==> config.mk <==
export PLATFORM = ihp-sg13g2
export DESIGN_NAME = uart_rx_fifo
export DESIGN_NICKNAME = d
export VERILOG_FILES = /design/src/rtl/uart_pkg.sv /design/src/rtl/sync_fifo.sv /design/src/rtl/uart_rx_fifo.sv
export SDC_FILE = /design/constraint.sdc
export NUM_CORES = 1
export LEC_CHECK = 0
export BUFFER_PORTS_ARGS = -buffer_cell sg13g2_buf_2
export CORE_MARGIN = 20
export CORE_UTILIZATION = 61
export DETAILED_ROUTE_END_ITERATION = 10
export GPL_TIMING_DRIVEN = 0
export HOLD_SLACK_MARGIN = 0.08
export PLACE_DENSITY = 0.84
export SLEW_MARGIN = 10
export SYNTH_ARGS = -nofsm -noshare
export SYNTH_HDL_FRONTEND = slang
export SYNTH_SLANG_ARGS = --single-unit
==> constraint.sdc <==
create_clock -name i_clk -period 1.75 [get_ports i_clk]
set_clock_uncertainty 0.1 [all_clocks]
set_input_delay 0.35 -clock i_clk [delete_from_list [all_inputs] [get_ports i_clk]]
set_output_delay 0.35 -clock i_clk [all_outputs]
set_load 0.005 [all_outputs]
==> src/rtl/uart_pkg.sv <==
// Shared definitions for the UART receiver: parity modes, FSM encoding and
// frame-length helper.
package uart_pkg;

  localparam int PAR_NONE = 0;
  localparam int PAR_ODD  = 1;
  localparam int PAR_EVEN = 2;

  typedef enum logic [2:0] {
    ST_IDLE,
    ST_START,
    ST_DATA,
    ST_PAR,
    ST_STOP,
    ST_BRK
  } state_e;

  // Total serial bits in one frame: start + data + optional parity + stop.
  function automatic int frameBits(input int dataW, input int parity, input int stopBits);
    return 1 + dataW + ((parity != PAR_NONE) ? 1 : 0) + stopBits;
  endfunction

endpackage

==> src/rtl/sync_fifo.sv <==
// Show-ahead synchronous FIFO; the head entry is always presented on o_rdata
// and a push is accepted while full if a pop frees a slot in the same cycle.
module sync_fifo #(
  parameter int WIDTH = 10,
  parameter int DEPTH = 4
) (
  input  logic                     i_clk,
  input  logic                     i_rst,
  input  logic                     i_push,
  input  logic [WIDTH-1:0]         i_wdata,
  input  logic                     i_pop,
  output logic [WIDTH-1:0]         o_rdata,
  output logic                     o_full,
  output logic                     o_empty,
  output logic [$clog2(DEPTH):0]   o_level
);

  localparam int AW = $clog2(DEPTH);
  localparam logic [AW:0]   LVL_ONE  = (AW + 1)'(1);
  localparam logic [AW:0]   LVL_FULL = (AW + 1)'(DEPTH);
  localparam logic [AW-1:0] PTR_ONE  = AW'(1);

  logic [WIDTH-1:0] mem_q [DEPTH];
  logic [AW-1:0]    wrPtr_q, rdPtr_q;
  logic [AW:0]      level_q, level_d;
  logic             pushOk, popOk;

  assign popOk  = i_pop && (level_q != '0);
  assign pushOk = i_push && ((level_q != LVL_FULL) || popOk);

  always_comb begin
    level_d = level_q;
    if (pushOk && !popOk) begin
      level_d = level_q + LVL_ONE;
    end else if (popOk && !pushOk) begin
      level_d = level_q - LVL_ONE;
    end
  end

  // Storage is cleared on reset so the head reads as zero when empty.
  always_ff @(posedge i_clk) begin
    if (i_rst) begin
      for (int i = 0; i < DEPTH; i++) begin
        mem_q[i] <= '0;
      end
      wrPtr_q <= '0;
      rdPtr_q <= '0;
      level_q <= '0;
    end else begin
      if (pushOk) begin
        mem_q[wrPtr_q] <= i_wdata;
        wrPtr_q        <= wrPtr_q + PTR_ONE;
      end
      if (popOk) begin
        rdPtr_q <= rdPtr_q + PTR_ONE;
      end
      level_q <= level_d;
    end
  end

  assign o_rdata = mem_q[rdPtr_q];
  assign o_full  = (level_q == LVL_FULL);
  assign o_empty = (level_q == '0);
  assign o_level = level_q;

endmodule

==> src/rtl/uart_rx_fifo.sv <==
// UART receiver with 3-sample majority voting, configurable frame format,
// break detection and a show-ahead receive FIFO carrying per-frame error flags.
module uart_rx_fifo
  import uart_pkg::*;
#(
  parameter int CLKS_PER_BIT = 5,
  parameter int DATA_W       = 8,
  parameter int PARITY       = 0,
  parameter int STOP_BITS    = 1,
  parameter int FIFO_DEPTH   = 4
) (
  input  logic                          i_clk,
  input  logic                          i_rst,
  input  logic                          i_rxd,
  output logic [DATA_W-1:0]             o_data,
  output logic                          o_parity_err,
  output logic                          o_frame_err,
  output logic                          o_valid,
  input  logic                          i_ready,
  output logic                          o_overrun,
  output logic [$clog2(FIFO_DEPTH):0]   o_level
);

  localparam int CW = $clog2(CLKS_PER_BIT);
  localparam int BW = $clog2(DATA_W);
  localparam int M  = CLKS_PER_BIT / 2;
  localparam int EW = DATA_W + 2;

  localparam logic [CW-1:0] CNT_ONE  = CW'(1);
  localparam logic [CW-1:0] CNT_S0   = CW'(M - 1);
  localparam logic [CW-1:0] CNT_S1   = CW'(M);
  localparam logic [CW-1:0] CNT_DEC  = CW'(M + 1);
  localparam logic [CW-1:0] CNT_LAST = CW'(CLKS_PER_BIT - 1);
  localparam logic [BW-1:0] BIT_ONE  = BW'(1);
  localparam logic [BW-1:0] BIT_LAST = BW'(DATA_W - 1);
  localparam logic          STOP_LAST = 1'(STOP_BITS - 1);

  logic              sync1_q, sync2_q, rxS;
  state_e            state_q, state_d;
  logic [CW-1:0]     cnt_q, cnt_d;
  logic [1:0]        samp_q, samp_d;
  logic [DATA_W-1:0] shift_q, shift_d;
  logic [BW-1:0]     bitIdx_q, bitIdx_d;
  logic              stopIdx_q, stopIdx_d;
  logic              parBit_q, parBit_d;
  logic              parErr_q, parErr_d;
  logic              frameErr_q, frameErr_d;
  logic              maj, decide, bitLast;
  logic              push, pushFrameErr;
  logic [EW-1:0]     pushEntry, headEntry;
  logic              fifoFull, fifoEmpty;

  // Two-flop synchroniser; idles high so reset does not fake a start bit.
  always_ff @(posedge i_clk) begin
    if (i_rst) begin
      sync1_q <= 1'b1;
      sync2_q <= 1'b1;
    end else begin
      sync1_q <= i_rxd;
      sync2_q <= sync1_q;
    end
  end

  assign rxS     = sync2_q;
  assign maj     = (samp_q[0] & samp_q[1]) | (samp_q[0] & rxS) | (samp_q[1] & rxS);
  assign decide  = (cnt_q == CNT_DEC);
  assign bitLast = (cnt_q == CNT_LAST);

  always_ff @(posedge i_clk) begin
    if (i_rst) begin
      state_q    <= ST_IDLE;
      cnt_q      <= '0;
      samp_q     <= '0;
      shift_q    <= '0;
      bitIdx_q   <= '0;
      stopIdx_q  <= 1'b0;
      parBit_q   <= 1'b0;
      parErr_q   <= 1'b0;
      frameErr_q <= 1'b0;
    end else begin
      state_q    <= state_d;
      cnt_q      <= cnt_d;
      samp_q     <= samp_d;
      shift_q    <= shift_d;
      bitIdx_q   <= bitIdx_d;
      stopIdx_q  <= stopIdx_d;
      parBit_q   <= parBit_d;
      parErr_q   <= parErr_d;
      frameErr_q <= frameErr_d;
    end
  end

  always_comb begin
    state_d      = state_q;
    cnt_d        = bitLast ? '0 : cnt_q + CNT_ONE;
    samp_d       = samp_q;
    shift_d      = shift_q;
    bitIdx_d     = bitIdx_q;
    stopIdx_d    = stopIdx_q;
    parBit_d     = parBit_q;
    parErr_d     = parErr_q;
    frameErr_d   = frameErr_q;
    push         = 1'b0;
    pushFrameErr = frameErr_q;

    if (cnt_q == CNT_S0) samp_d[0] = rxS;
    if (cnt_q == CNT_S1) samp_d[1] = rxS;

    unique case (state_q)
      ST_IDLE: begin
        // The cycle that sees the low level is count 0 of the start bit.
        cnt_d = CNT_ONE;
        if (!rxS) begin
          state_d    = ST_START;
          bitIdx_d   = '0;
          stopIdx_d  = 1'b0;
          parBit_d   = 1'b0;
          parErr_d   = 1'b0;
          frameErr_d = 1'b0;
        end
      end
      ST_START: begin
        if (decide && maj) begin
          state_d = ST_IDLE;
        end else if (bitLast) begin
          state_d = ST_DATA;
        end
      end
      ST_DATA: begin
        if (decide) shift_d = {maj, shift_q[DATA_W-1:1]};
        if (bitLast) begin
          if (bitIdx_q == BIT_LAST) begin
            bitIdx_d = '0;
            state_d  = (PARITY != PAR_NONE) ? ST_PAR : ST_STOP;
          end else begin
            bitIdx_d = bitIdx_q + BIT_ONE;
          end
        end
      end
      ST_PAR: begin
        if (decide) begin
          parBit_d = maj;
          parErr_d = (PARITY == PAR_EVEN) ? ((^shift_q) ^ maj) : ~((^shift_q) ^ maj);
        end
        if (bitLast) state_d = ST_STOP;
      end
      ST_STOP: begin
        // A break is an all-zero frame whose first stop bit is also low.
        if (decide) begin
          if (!stopIdx_q && !maj && (shift_q == '0) && !parBit_q) begin
            push         = 1'b1;
            pushFrameErr = 1'b1;
            state_d      = ST_BRK;
          end else if (stopIdx_q == STOP_LAST) begin
            push         = 1'b1;
            pushFrameErr = frameErr_q | ~maj;
            state_d      = ST_IDLE;
          end else begin
            frameErr_d = frameErr_q | ~maj;
          end
        end
        if (bitLast) stopIdx_d = ~stopIdx_q;
      end
      ST_BRK: begin
        if (rxS) state_d = ST_IDLE;
      end
      default: state_d = ST_IDLE;
    endcase
  end

  assign pushEntry = {parErr_q, pushFrameErr, shift_q};

  sync_fifo #(
    .WIDTH(EW),
    .DEPTH(FIFO_DEPTH)
  ) u_fifo (
    .i_clk   (i_clk),
    .i_rst   (i_rst),
    .i_push  (push),
    .i_wdata (pushEntry),
    .i_pop   (i_ready),
    .o_rdata (headEntry),
    .o_full  (fifoFull),
    .o_empty (fifoEmpty),
    .o_level (o_level)
  );

  assign o_data       = headEntry[DATA_W-1:0];
  assign o_frame_err  = headEntry[DATA_W];
  assign o_parity_err = headEntry[DATA_W+1];
  assign o_valid      = !fifoEmpty;
  assign o_overrun    = push && fifoFull && !(o_valid && i_ready) && !i_rst;

endmodule

==> results of run 1 <==
## flip-flops by register name, summed over array words and instances (netlist names), named ones only
| name | flops |
|---|---|
| bitIdx_q | 3 |
| cnt_q | 3 |
| frameErr_q | 1 |
| parBit_q | 1 |
| parErr_q | 1 |
| rxS | 1 |
| samp_q | 2 |
| shift_q | 8 |
| state_q | 3 |
| stopIdx_q | 1 |
| sync1_q | 1 |
| u_fifo.mem_q | 40 |
| u_fifo.o_level | 3 |
| u_fifo.rdPtr_q | 2 |
| u_fifo.wrPtr_q | 2 |
## cell usage in the layout (no fill, tap or decap), types with 2 or more instances in the layout
| cell type | instances |
|---|---|
| inv_1 | 12 |
| and2_1 | 7 |
| xnor2_1 | 11 |
| or4_1 | 2 |
| nor2_1 | 21 |
| nor3_2 | 3 |
| buf_2 | 29 |
| nand3b_1 | 7 |
| nand4_1 | 2 |
| xor2_1 | 2 |
| mux4_1 | 10 |
| buf_1 | 41 |
| nand3_1 | 8 |
| tiehi | 74 |
| a21oi_1 | 29 |
| nor2b_1 | 7 |
| buf_8 | 21 |
| nand2b_1 | 10 |
| and3_1 | 4 |
| or3_1 | 2 |
| o21ai_1 | 56 |
| nor3_1 | 9 |
| a22oi_1 | 2 |
| mux2_1 | 3 |
| nor4_1 | 6 |
| or2_1 | 6 |
| nand2_1 | 96 |
| and4_1 | 4 |
| dfrbpq_1 | 73 |
## worst paths after layout
check	endpoint	cells past startpoint
max	o_overrun	7
min	rxS	1
max reg2reg	u_fifo.mem_q[3][8]	10
min reg2reg	rxS	1
## final cells by class
class | count | area, sq um | share of cell area (%)
Clock buffer | 17 | 392 | 4.65
Multi-Input combinational cell | 309 | 3120 | 37.0
Clock inverter | 6 | 32.7 | 0.387
Timing Repair Buffer | 48 | 430 | 5.10
Inverter | 6 | 32.7 | 0.387
Buffer | 28 | 265 | 3.14
Tie cell | 74 | 537 | 6.37
Sequential cell | 74 | 3630 | 43.0
## metal layers
metal / track usage, % / vias up / routed length [um]
Metal5: 0 / - / 4
Metal2: 23.1 / 1532 / 6960
Metal1: - / 1720 / -
Metal3: 12.1 / 117 / 5360
Metal4: 0 / 2 / 808
## synthesized netlist by cell type (3+ instances only)
master / n / area share (%)
nor3_1: 10 / 1.3
nand2_1: 96 / 9.9
nand3b_1: 7 / 1.3
inv_1: 6 / 0.46
and3_1: 4 / 0.72
nor2b_1: 7 / 0.90
o21ai_1: 56 / 7.2
nor2_1: 21 / 2.2
and2_1: 7 / 0.90
or2_1: 6 / 0.77
nand3_1: 8 / 1.0
buf_2: 6 / 0.77
buf_1: 19 / 2.0
dfrbpq_1: 74 / 51
a21oi_1: 29 / 3.7
nand2b_1: 10 / 1.3
and4_1: 4 / 0.82
mux4_1: 10 / 5.4
xnor2_1: 11 / 2.3
nor4_1: 6 / 0.93
mux2_1: 3 / 0.77
## power by group
part	total [W]	internal (W)	switching, W
clock network	0.00115	0.000698	0.000451
registers	0.00239	0.00235	0.0000367
logic	0.000392	0.000170	0.000222
total	0.00393	0.00322	0.000710
## kinds of logic after synthesis
kind of cell / Yosys count / share of synthesized area (%)
xor gates and xnor gates: 13 / 2.68
buffers and inverters: 35 / 4.28
AOI/OAI and AO/OA: 88 / 11.5
muxes: 13 / 6.18
DFF: 74 / 51.5
other: 1 / 0.103
and+or+nand+nor: 195 / 23.8
## per-stage QoR
stage | setup WS, ps | cell area, sq um | setup TNS, ps
5_1_grt | 5.41 | 8430 | 0
3_5_place_dp | -46.8 | 7890 | -341
6_report | 60.3 | 8430 | 0
2_1_floorplan | 472 | 7570 | 0
4_1_cts | 32.8 | 8390 | 0
3_3_place_gp | 238 | 7730 | 0
## timing repair
item | in CTS | in global routing
pin swaps | 2 | 1
hold buffers | 1 | 0
gates resized for setup | 9 | 6
setup buffers | 3 | 4
hold endpoints to repair | 1 | 0
setup endpoints to repair | 26 | 20
## critical path: stages (launching register included)
cell      delay [ps]
dfrbpq_2         200
buf_8             90
or2_1            120
buf_8             80
or3_1            160
buf_8             90
nor3_2            80
buf_2            100
==> key figures, run 1 <==
Clock network
  – TritonCTS clock tree: built
  – Root buf cell: buf_4
  – Clock transition at the registers of the reported paths: 30 ps
  – Maximum buffer depth of the clock tree: 2
  – CTS HTree Levels: 4
  – Worst skew pair latency: 330 ps
  – Total CTS buffers: 17
  – Clock sinks: 74

Drt
  – First-pass DRT Iterations: 4
  – Final wirelength: 13.1 mm
  – DR iter-0 viols: 232
  – Vias: 3371
  – Average wire per standard cell: 23.4 um
  – Detail Route Antenna Nets: 0
  – Vias per cell: 6.00
  – DR DRC count: 0

Logic synthesis
  – Synthesized flop and latch total: 74
  – Sequential share of the synthesized area: 51.5%
  – Distinct cell type count of the synthesized netlist: 32
  – Main flop type after synthesis: dfrbpq_1
  – Syn avg cell area: 16.8 sq um
  – Synthesized netlist cell count: 419
  – Synth Warn #: 1
  – Cell area after synthesis: 7040 sq um

Setup path
  – Arr. time, crit path: 1240 ps
  – Setup slack, reg-to-reg: 110 ps
  – CP max FO: 8
  – CP Launch Point: state_q[1]
  – Critical Path Source Type: flip-flop
  – CP Capture Type: output port
  – Reg2reg start: state_q[1]
  – Worst EP required: 1300 ps
  – CP Class: reg2out

Power and ir drop
  – Power Density: 466 nW/um^2
  – Static Leak: 201 nW
  – Peak supply drop: 4.64 mV
  – Total power: 0.00393 W

Cells and area
  – Fin nets: 562
  – Area delta synth->final: 19.7%
  – # diodes: 0
  – Filler Cell Count: 478
  – Final Util: 77.2%
  – Fraction of layout cells with a size suffix above 1: 9.96%
  – Finished Layout Cells: 562

GRT
  – GRT overflow: 0
  – Total Routing Usage GR: 8.46%
  – Vias in the first global route: 3255
  – Largest net degree at the start of global routing: 17
  – Global-route wire length before repair: 20.7 mm
  – Initial antenna violation count: 0

STA
  – Hold Fails Final Rpt: 0
  – Max_slew headroom: 86.8%
  – Fin crit period: 1690 ps
  – Max-fanout violation count: 1
  – F_max: 592 MHz
  – Hold_ws: 180 ps
  – Measured slew at the worst slew-check pin: 331 ps
  – Fin crit share: 96.6%
  – Final setup viols: 0
  – Max Slew Vio Count: 0
  – RSZ-0062 raised after global routing: no

Floorplanning
  – Tapcells: 0
  – Chip Width: 147 um
  – Std cell rows: 27
  – Core Region: 10900 sq um
  – DIE AREA: 21700 sq um
  – Die Span Y: 147 um
  – Initial Util: 64.5%
  – Io pins: 19

Hold path
  – Hold Startpoint: sync1_q
  – Hold Crit Class: reg2reg

Place
  – # port buffers: 17
  – DP HPWL: 9.60 mm
  – Gpl congestion: 0.462
  – Placed Cells: 532

Outcome
  – Failing checks: fanout limit
  – Status: finished, violations left

Flow run
  – MaxCap Viol Count: 0
Power figures use the tool's default switching activity.
==> inputs of run 2 (changes only) <==
--- a/config.mk
+++ b/config.mk
@@ -6,7 +6,6 @@
 export NUM_CORES = 1
 export LEC_CHECK = 0
 export BUFFER_PORTS_ARGS = -buffer_cell sg13g2_buf_2
-export CORE_MARGIN = 20
 export CORE_UTILIZATION = 61
 export DETAILED_ROUTE_END_ITERATION = 10
 export GPL_TIMING_DRIVEN = 0
@@ -16,3 +15,4 @@
 export SYNTH_ARGS = -nofsm -noshare
 export SYNTH_HDL_FRONTEND = slang
 export SYNTH_SLANG_ARGS = --single-unit
+export TNS_END_PERCENT = 1
==> run 2 against run 1 <==
Effect of this change: the flow still finishes with violations (fanout limit); combinational power hardly changed; power is 0.26% higher; sequential power hardly changed; clock power hardly changed; via count is 0.42% lower; setup slack better by 4.4 ps; non-clock buffer count is 2 higher; register-to-register slack hardly changed; sequential share of layout area hardly changed; highest routed layer is now Metal4.
==> key figures, run 2 (synthesis results as in run 1) <==
Floorplanning
  – Tapcells: 0 (unchanged)
  – Std cell rows: 28 (+3.7%)
  – Core Region: 11300 sq um (+3.7%)
  – Chip Width: 142 um (-3.4%)
  – Initial Util: 62.2% (-2.3 points)
  – Io pins: 19 (unchanged)
  – Die Span Y: 142 um (-3.4%)
  – DIE AREA: 20300 sq um (-6.7%)

Clock network
  – Total CTS buffers: 17 (unchanged)
  – Worst skew pair latency: 330 ps (about the same)
  – TritonCTS clock tree: built
  – Clock sinks: 74 (unchanged)
  – Root buf cell: buf_4
  – CTS HTree Levels: 4 (unchanged)
  – Clock transition at the registers of the reported paths: 40 ps (about the same)
  – Maximum buffer depth of the clock tree: 2 (unchanged)

Cells and area
  – Fin nets: 564 (+0.36%)
  – Largest registers: u_fifo.mem_q x40, shift_q x8
  – Register area: 3630 sq um (about the same)
  – Fraction of layout cells with a size suffix above 1: 9.40% (-0.57 points)
  – # diodes: 0 (unchanged)
  – Area delta synth->final: 19.7% (unchanged)
  – Filler Cell Count: 523 (+9.4%)
  – Commonest non-fill, non-tap cell in the layout: nand2_1
  – Multi-input logic area: 3120 sq um (unchanged)
  – Leading cell types in the layout, fill and taps excluded: nand2_1, tiehi, dfrbpq_1
  – Most flops, register: u_fifo.mem_q
  – Max reg flops: 40 (unchanged)

STA
  – RSZ-0062 raised after global routing: yes
  – F_max: 593 MHz (+0.26%)
  – Max Slew Vio Count: 0 (unchanged)
  – Final setup viols: 0 (unchanged)
  – Hold Fails Final Rpt: 0 (unchanged)
  – Measured slew at the worst slew-check pin: 331 ps (+0.326 ps)
  – Total Negative Setup Slacks: 0 ps (unchanged)
  – Max_slew headroom: 86.8% (about the same)
  – Fin crit period: 1690 ps (-4.36 ps)
  – Max-fanout violation count: 1 (unchanged)
  – Fin crit share: 96.3% (-0.25 points)

GRT
  – Metal4 global-route usage: 0.161% (+0.16 points)
  – Total Routing Usage GR: 9.32% (+0.86 points)
  – Initial antenna violation count: 0 (unchanged)
  – Metal3 usage: 13.1% (+0.95 points)
  – Metal2 Use GR: 25.5% (+2.4 points)
  – GRT overflow: 0 (unchanged)
  – Largest net degree at the start of global routing: 17 (unchanged)
  – Vias in the first global route: 3325 (+2.2%)
  – Global-route wire length before repair: 21.1 mm (+2.1%)
  – GR peak layer: Metal2

Setup path
  – Worst EP required: 1300 ps (about the same)
  – Arr. time, crit path: 1240 ps (about the same)
  – Setup slack, reg-to-reg: 100 ps (about the same)
  – Reg2reg start: state_q[1]
  – CP Class: reg2out
  – Critical Path Source Type: flip-flop
  – Worst R2R Path Depth: 10 (unchanged)
  – CP Capture Type: output port
  – CP max FO: 8 (unchanged)
  – Critical R2R Capture: u_fifo.mem_q[2][5]

Power and ir drop
  – Power Density: 467 nW/um^2 (+0.26%)
  – Peak supply drop: 5.49 mV (+18%)
  – Total power: 0.00394 W (+0.26%)
  – Static Leak: 223 nW (+11%)

Outcome
  – Failing checks: fanout limit
  – Status: finished, violations left

Hold path
  – Hold Startpoint: sync1_q
  – Hold Crit Class: reg2reg
  – Hold Path Depth: 1 (unchanged)
  – Hold Path Sink: rxS

Drt
  – Detail Route Antenna Nets: 0 (unchanged)
  – DR DRC count: 0 (unchanged)
  – Final wirelength: 13.3 mm (+1.2%)
  – Average wire per standard cell: 23.6 um (+0.80%)
  – First-pass DRT Iterations: 4 (unchanged)
  – Vias per cell: 5.95 (-0.77%)
  – DR iter-0 viols: 238 (+2.6%)
  – Vias: 3357 (-0.42%)

Place
  – Gpl congestion: 0.446 (-3.6%)
  – DP HPWL: 9.61 mm (about the same)
  – # port buffers: 17 (unchanged)

Flow run
  – MaxCap Viol Count: 0 (unchanged)
-- run 2: power by group --
part	switching, W	internal (W)
Sequential	0.0000377	0.00235
Combinational	0.000223	0.000170
Clock	0.000458	0.000699
-- run 2: per-stage QoR --
| step | worst slack, ps | instance area [sq um] | std cells | utilization (%) | hold slack (ps) |
|---|---|---|---|---|---|
| floorplan | 472 | 7570 | 492 | - | 162 |
| global placement | 219 | 7730 | 509 | 68.2 | 169 |
| detailed placement | -8.86 | 7890 | 532 | 69.7 | 170 |
| CTS | -43.1 | 8350 | 556 | 73.7 | 184 |
| global route | -36.5 | 8430 | 564 | 74.4 | 191 |
| finish | 64.7 | 8430 | 564 | 74.4 | 180 |
-- run 2: metal layers --
metal	share of wire (%)	routed length, um
Metal5	0	0
Metal3	40	5310
Metal2	54	7180
Metal4	6.0	791
-- run 2: layout make-up --
class                   count  area share (%)
flip-flops and latches     74            43.0
multi-input cells         309            37.0
tie cells                  74            6.37
repair buffers             50            5.08
clock buffers              17            4.65
plain buffers              28            3.14
clock inverters             6           0.387
inverters                   6           0.387
-- run 2: how the worst max path moves through the flow --
stage               depth (start not counted)                  to              start
global placement                            8  u_fifo.mem_q[3][0]           cnt_q[0]
global route                                4           o_overrun  u_fifo.o_level[2]
finish                                      7           o_overrun         state_q[1]
floorplan                                   9  u_fifo.mem_q[2][5]         state_q[1]
CTS                                         8           o_overrun         state_q[1]
detailed placement                         10  u_fifo.mem_q[0][8]         state_q[1]
-- run 2: what timing repair did --
item | 4_1_cts | 5_1_grt
setup buffers | 0 | 9
pin swaps | 0 | 3
hold buffers | 1 | 0
endpoints found under the setup margin | 15 | 41
hold endpoints to repair | 1 | 0
gates resized for setup | 3 | 9
-- run 2: worst max-delay path, cell delays in order, from the launching register on --
cell	delay (ps)
dfrbpq_2	210
buf_8	90
or2_1	120
buf_8	80
or3_1	160
buf_8	90
nor3_2	60
buf_2	90
==> inputs of run 3 (changes only) <==
--- a/config.mk
+++ b/config.mk
@@ -10,7 +10,7 @@
 export DETAILED_ROUTE_END_ITERATION = 10
 export GPL_TIMING_DRIVEN = 0
 export HOLD_SLACK_MARGIN = 0.08
-export PLACE_DENSITY = 0.84
+export PLACE_DENSITY = 0.82
 export SLEW_MARGIN = 10
 export SYNTH_ARGS = -nofsm -noshare
 export SYNTH_HDL_FRONTEND = slang
==> run 3 against run 2 <==
Effect of this change: utilization is 0.38 points higher; highest routed layer unchanged; non-clock buffer count is 1 higher; clock power hardly changed; power is 0.18% lower; largest power group unchanged; cell count is 0.18% higher; the run still ends with fanout limit unresolved.
==> key figures, run 3 (synthesis results as in run 1) <==
Setup path
  – CP Class: reg2out
  – Critical Path Source Type: flip-flop
  – CP max stage delay: 190 ps (-20 ps)
  – Critical Path Most Common Cell: buf_8
  – CP max FO: 8 (unchanged)
  – Crit path buf inv count: 4 (unchanged)
  – CP cell instances: buf_8 -> buf_16 -> or2_1 -> or3_1 -> buf_8 -> nor3_2 -> buf_2
  – Arr. time, crit path: 1260 ps (+20 ps)
  – CP Capture Type: output port
  – Worst EP required: 1300 ps (about the same)
  – Slowest CP cell: dfrbpq_2
  – Top delay family on crit path: simple AND/OR/NAND/NOR gates

Floorplanning
  – Chip Width: 142 um (unchanged)
  – Tapcells: 0 (unchanged)
  – Std cell rows: 28 (unchanged)
  – Core Region: 11300 sq um (unchanged)
  – Die Span Y: 142 um (unchanged)
  – Initial Util: 62.2% (unchanged)
  – Io pins: 19 (unchanged)
  – DIE AREA: 20300 sq um (unchanged)

Cells and area
  – # diodes: 0 (unchanged)
  – Fraction of layout cells with a size suffix above 1: 9.91% (+0.51 points)
  – Filler Cell Count: 499 (-4.6%)
  – Most flops, register: u_fifo.mem_q
  – Fin nets: 565 (+0.18%)
  – Largest registers: u_fifo.mem_q x40, shift_q x8
  – Finished Layout Cells: 565 (+0.18%)
  – Leading cell types in the layout, fill and taps excluded: nand2_1, tiehi, dfrbpq_1
  – Max reg flops: 40 (unchanged)
  – Register area: 3630 sq um (about the same)
  – Commonest non-fill, non-tap cell in the layout: nand2_1
  – Final Util: 74.8% (+0.38 points)
  – Multi-input logic area: 3120 sq um (unchanged)
  – Area delta synth->final: 20.4%

Outcome
  – Failing checks: fanout limit
  – Status: finished, violations left

STA
  – Max_slew headroom: 86.1% (-0.75 points)
  – Max Slew Vio Count: 0 (unchanged)
  – Fin crit share: 97.9% (+1.6 points)
  – Fin crit period: 1710 ps (+28.2 ps)
  – Final setup viols: 0 (unchanged)
  – Hold Fails Final Rpt: 0 (unchanged)
  – Max-fanout violation count: 1 (unchanged)
  – RSZ-0062 raised after global routing: yes
  – F_max: 584 MHz (-1.6%)
  – Measured slew at the worst slew-check pin: 350 ps (+18.7 ps)

Drt
  – Vias: 3380 (+0.69%)
  – Vias per cell: 5.98 (+0.51%)
  – Average wire per standard cell: 23.7 um (+0.72%)
  – Detail Route Antenna Nets: 0 (unchanged)
  – Final wirelength: 13.4 mm (+0.90%)
  – First-pass DRT Iterations: 4 (unchanged)
  – DR DRC count: 0 (unchanged)
  – DR iter-0 viols: 232 (-2.5%)

Power and ir drop
  – Power Density: 464 nW/um^2 (-0.69%)
  – Reg power frac: 60.7% (about the same)
  – Sw Share: 18.3% (+0.059 points)
  – Peak supply drop: 5.08 mV (-7.5%)
  – Sw power: 0.000720 W (+0.15%)
  – Static Leak: 223 nW (-0.17%)
  – Logic pwr share: 9.8% (-0.2 points)
  – Internal: 0.00321 W (-0.25%)
  – Clock Power Share: 29.5% (about the same)

Clock network
  – Worst skew pair latency: 330 ps (about the same)
  – Clock transition at the registers of the reported paths: 30 ps (about the same)
  – CTS HTree Levels: 4 (unchanged)
  – Clock sinks: 74 (unchanged)
  – Maximum buffer depth of the clock tree: 2 (unchanged)
  – Total CTS buffers: 17 (unchanged)
  – Root buf cell: buf_4
  – TritonCTS clock tree: built

GRT
  – Vias in the first global route: 3310 (-0.45%)
  – Largest net degree at the start of global routing: 17 (unchanged)
  – GRT overflow: 0 (unchanged)
  – Total Routing Usage GR: 9.45% (+0.13 points)
  – Global-route wire length before repair: 21.2 mm (+0.41%)
  – Initial antenna violation count: 0 (unchanged)

Flow run
  – MaxCap Viol Count: 0 (unchanged)

Place
  – Placed Cells: 532 (unchanged)
  – # port buffers: 17 (unchanged)
  – Gpl congestion: 0.458 (+2.6%)
  – DP HPWL: 9.80 mm (+2.0%)

Hold path
  – Hold Crit Class: reg2reg
==> run 3: timing repair <==
| item | CTS | global route |
|---|---|---|
| setup buffers | 4 | 6 |
| cloned | 0 | 0 |
| endpoints found under the hold margin | 1 | 0 |
| setup endpoints to repair | 30 | 35 |
| pin swaps | 2 | 3 |
| gates resized for setup | 8 | 9 |
| hold buffers | 1 | 0 |
==> run 3: power by group through the flow <==
stage	logic [W]	registers, W	clock network (W)
floorplan	0.000285	0.00240	0
global placement	0.000345	0.00241	0
detailed placement	0.000364	0.00241	0
CTS	0.000386	0.00238	0.00118
global route	0.000423	0.00239	0.00125
finish	0.000385	0.00239	0.00116
==> run 3: routing by layer <==
| metal | vias to the layer above | global-route usage [%] | wire, um |
|---|---|---|---|
| Metal3 | 110 | 13.1 | 5250 |
| Metal5 | - | 0 | 0 |
| Metal2 | 1550 | 25.8 | 7530 |
| Metal1 | 1720 | - | - |
| Metal4 | 0 | 0.369 | 625 |
==> run 3: metrics by stage <==
step	setup TNS [ps]	area, sq um	setup slack [ps]	hold WS (ps)	total power [W]
2_1_floorplan	0	7570	472	162	0.00268
3_3_place_gp	0	7730	195	170	0.00275
3_5_place_dp	-243	7890	-32.8	183	0.00277
4_1_cts	0	8410	10.1	189	0.00395
5_1_grt	-161	8480	-50.1	191	0.00406
6_report	0	8480	36.4	189	0.00393
==> run 3: final timing paths <==
check,start,end,slack [ps],cells past startpoint
setup / recovery,state_q[1],o_overrun,40,7
hold / removal,sync1_q,rxS,190,1
setup reg to reg,state_q[1],u_fifo.mem_q[1][7],60,10
hold reg to reg,sync1_q,rxS,190,1
==> run 3: final cells by class <==
class,count,share of cell area [%]
flip-flops and latches,74,42.8
multi-input cells,309,36.8
tie cells,74,6.34
repair buffers,51,5.59
clock buffers,17,4.62
plain buffers,28,3.12
clock inverters,6,0.385
inverters,6,0.385
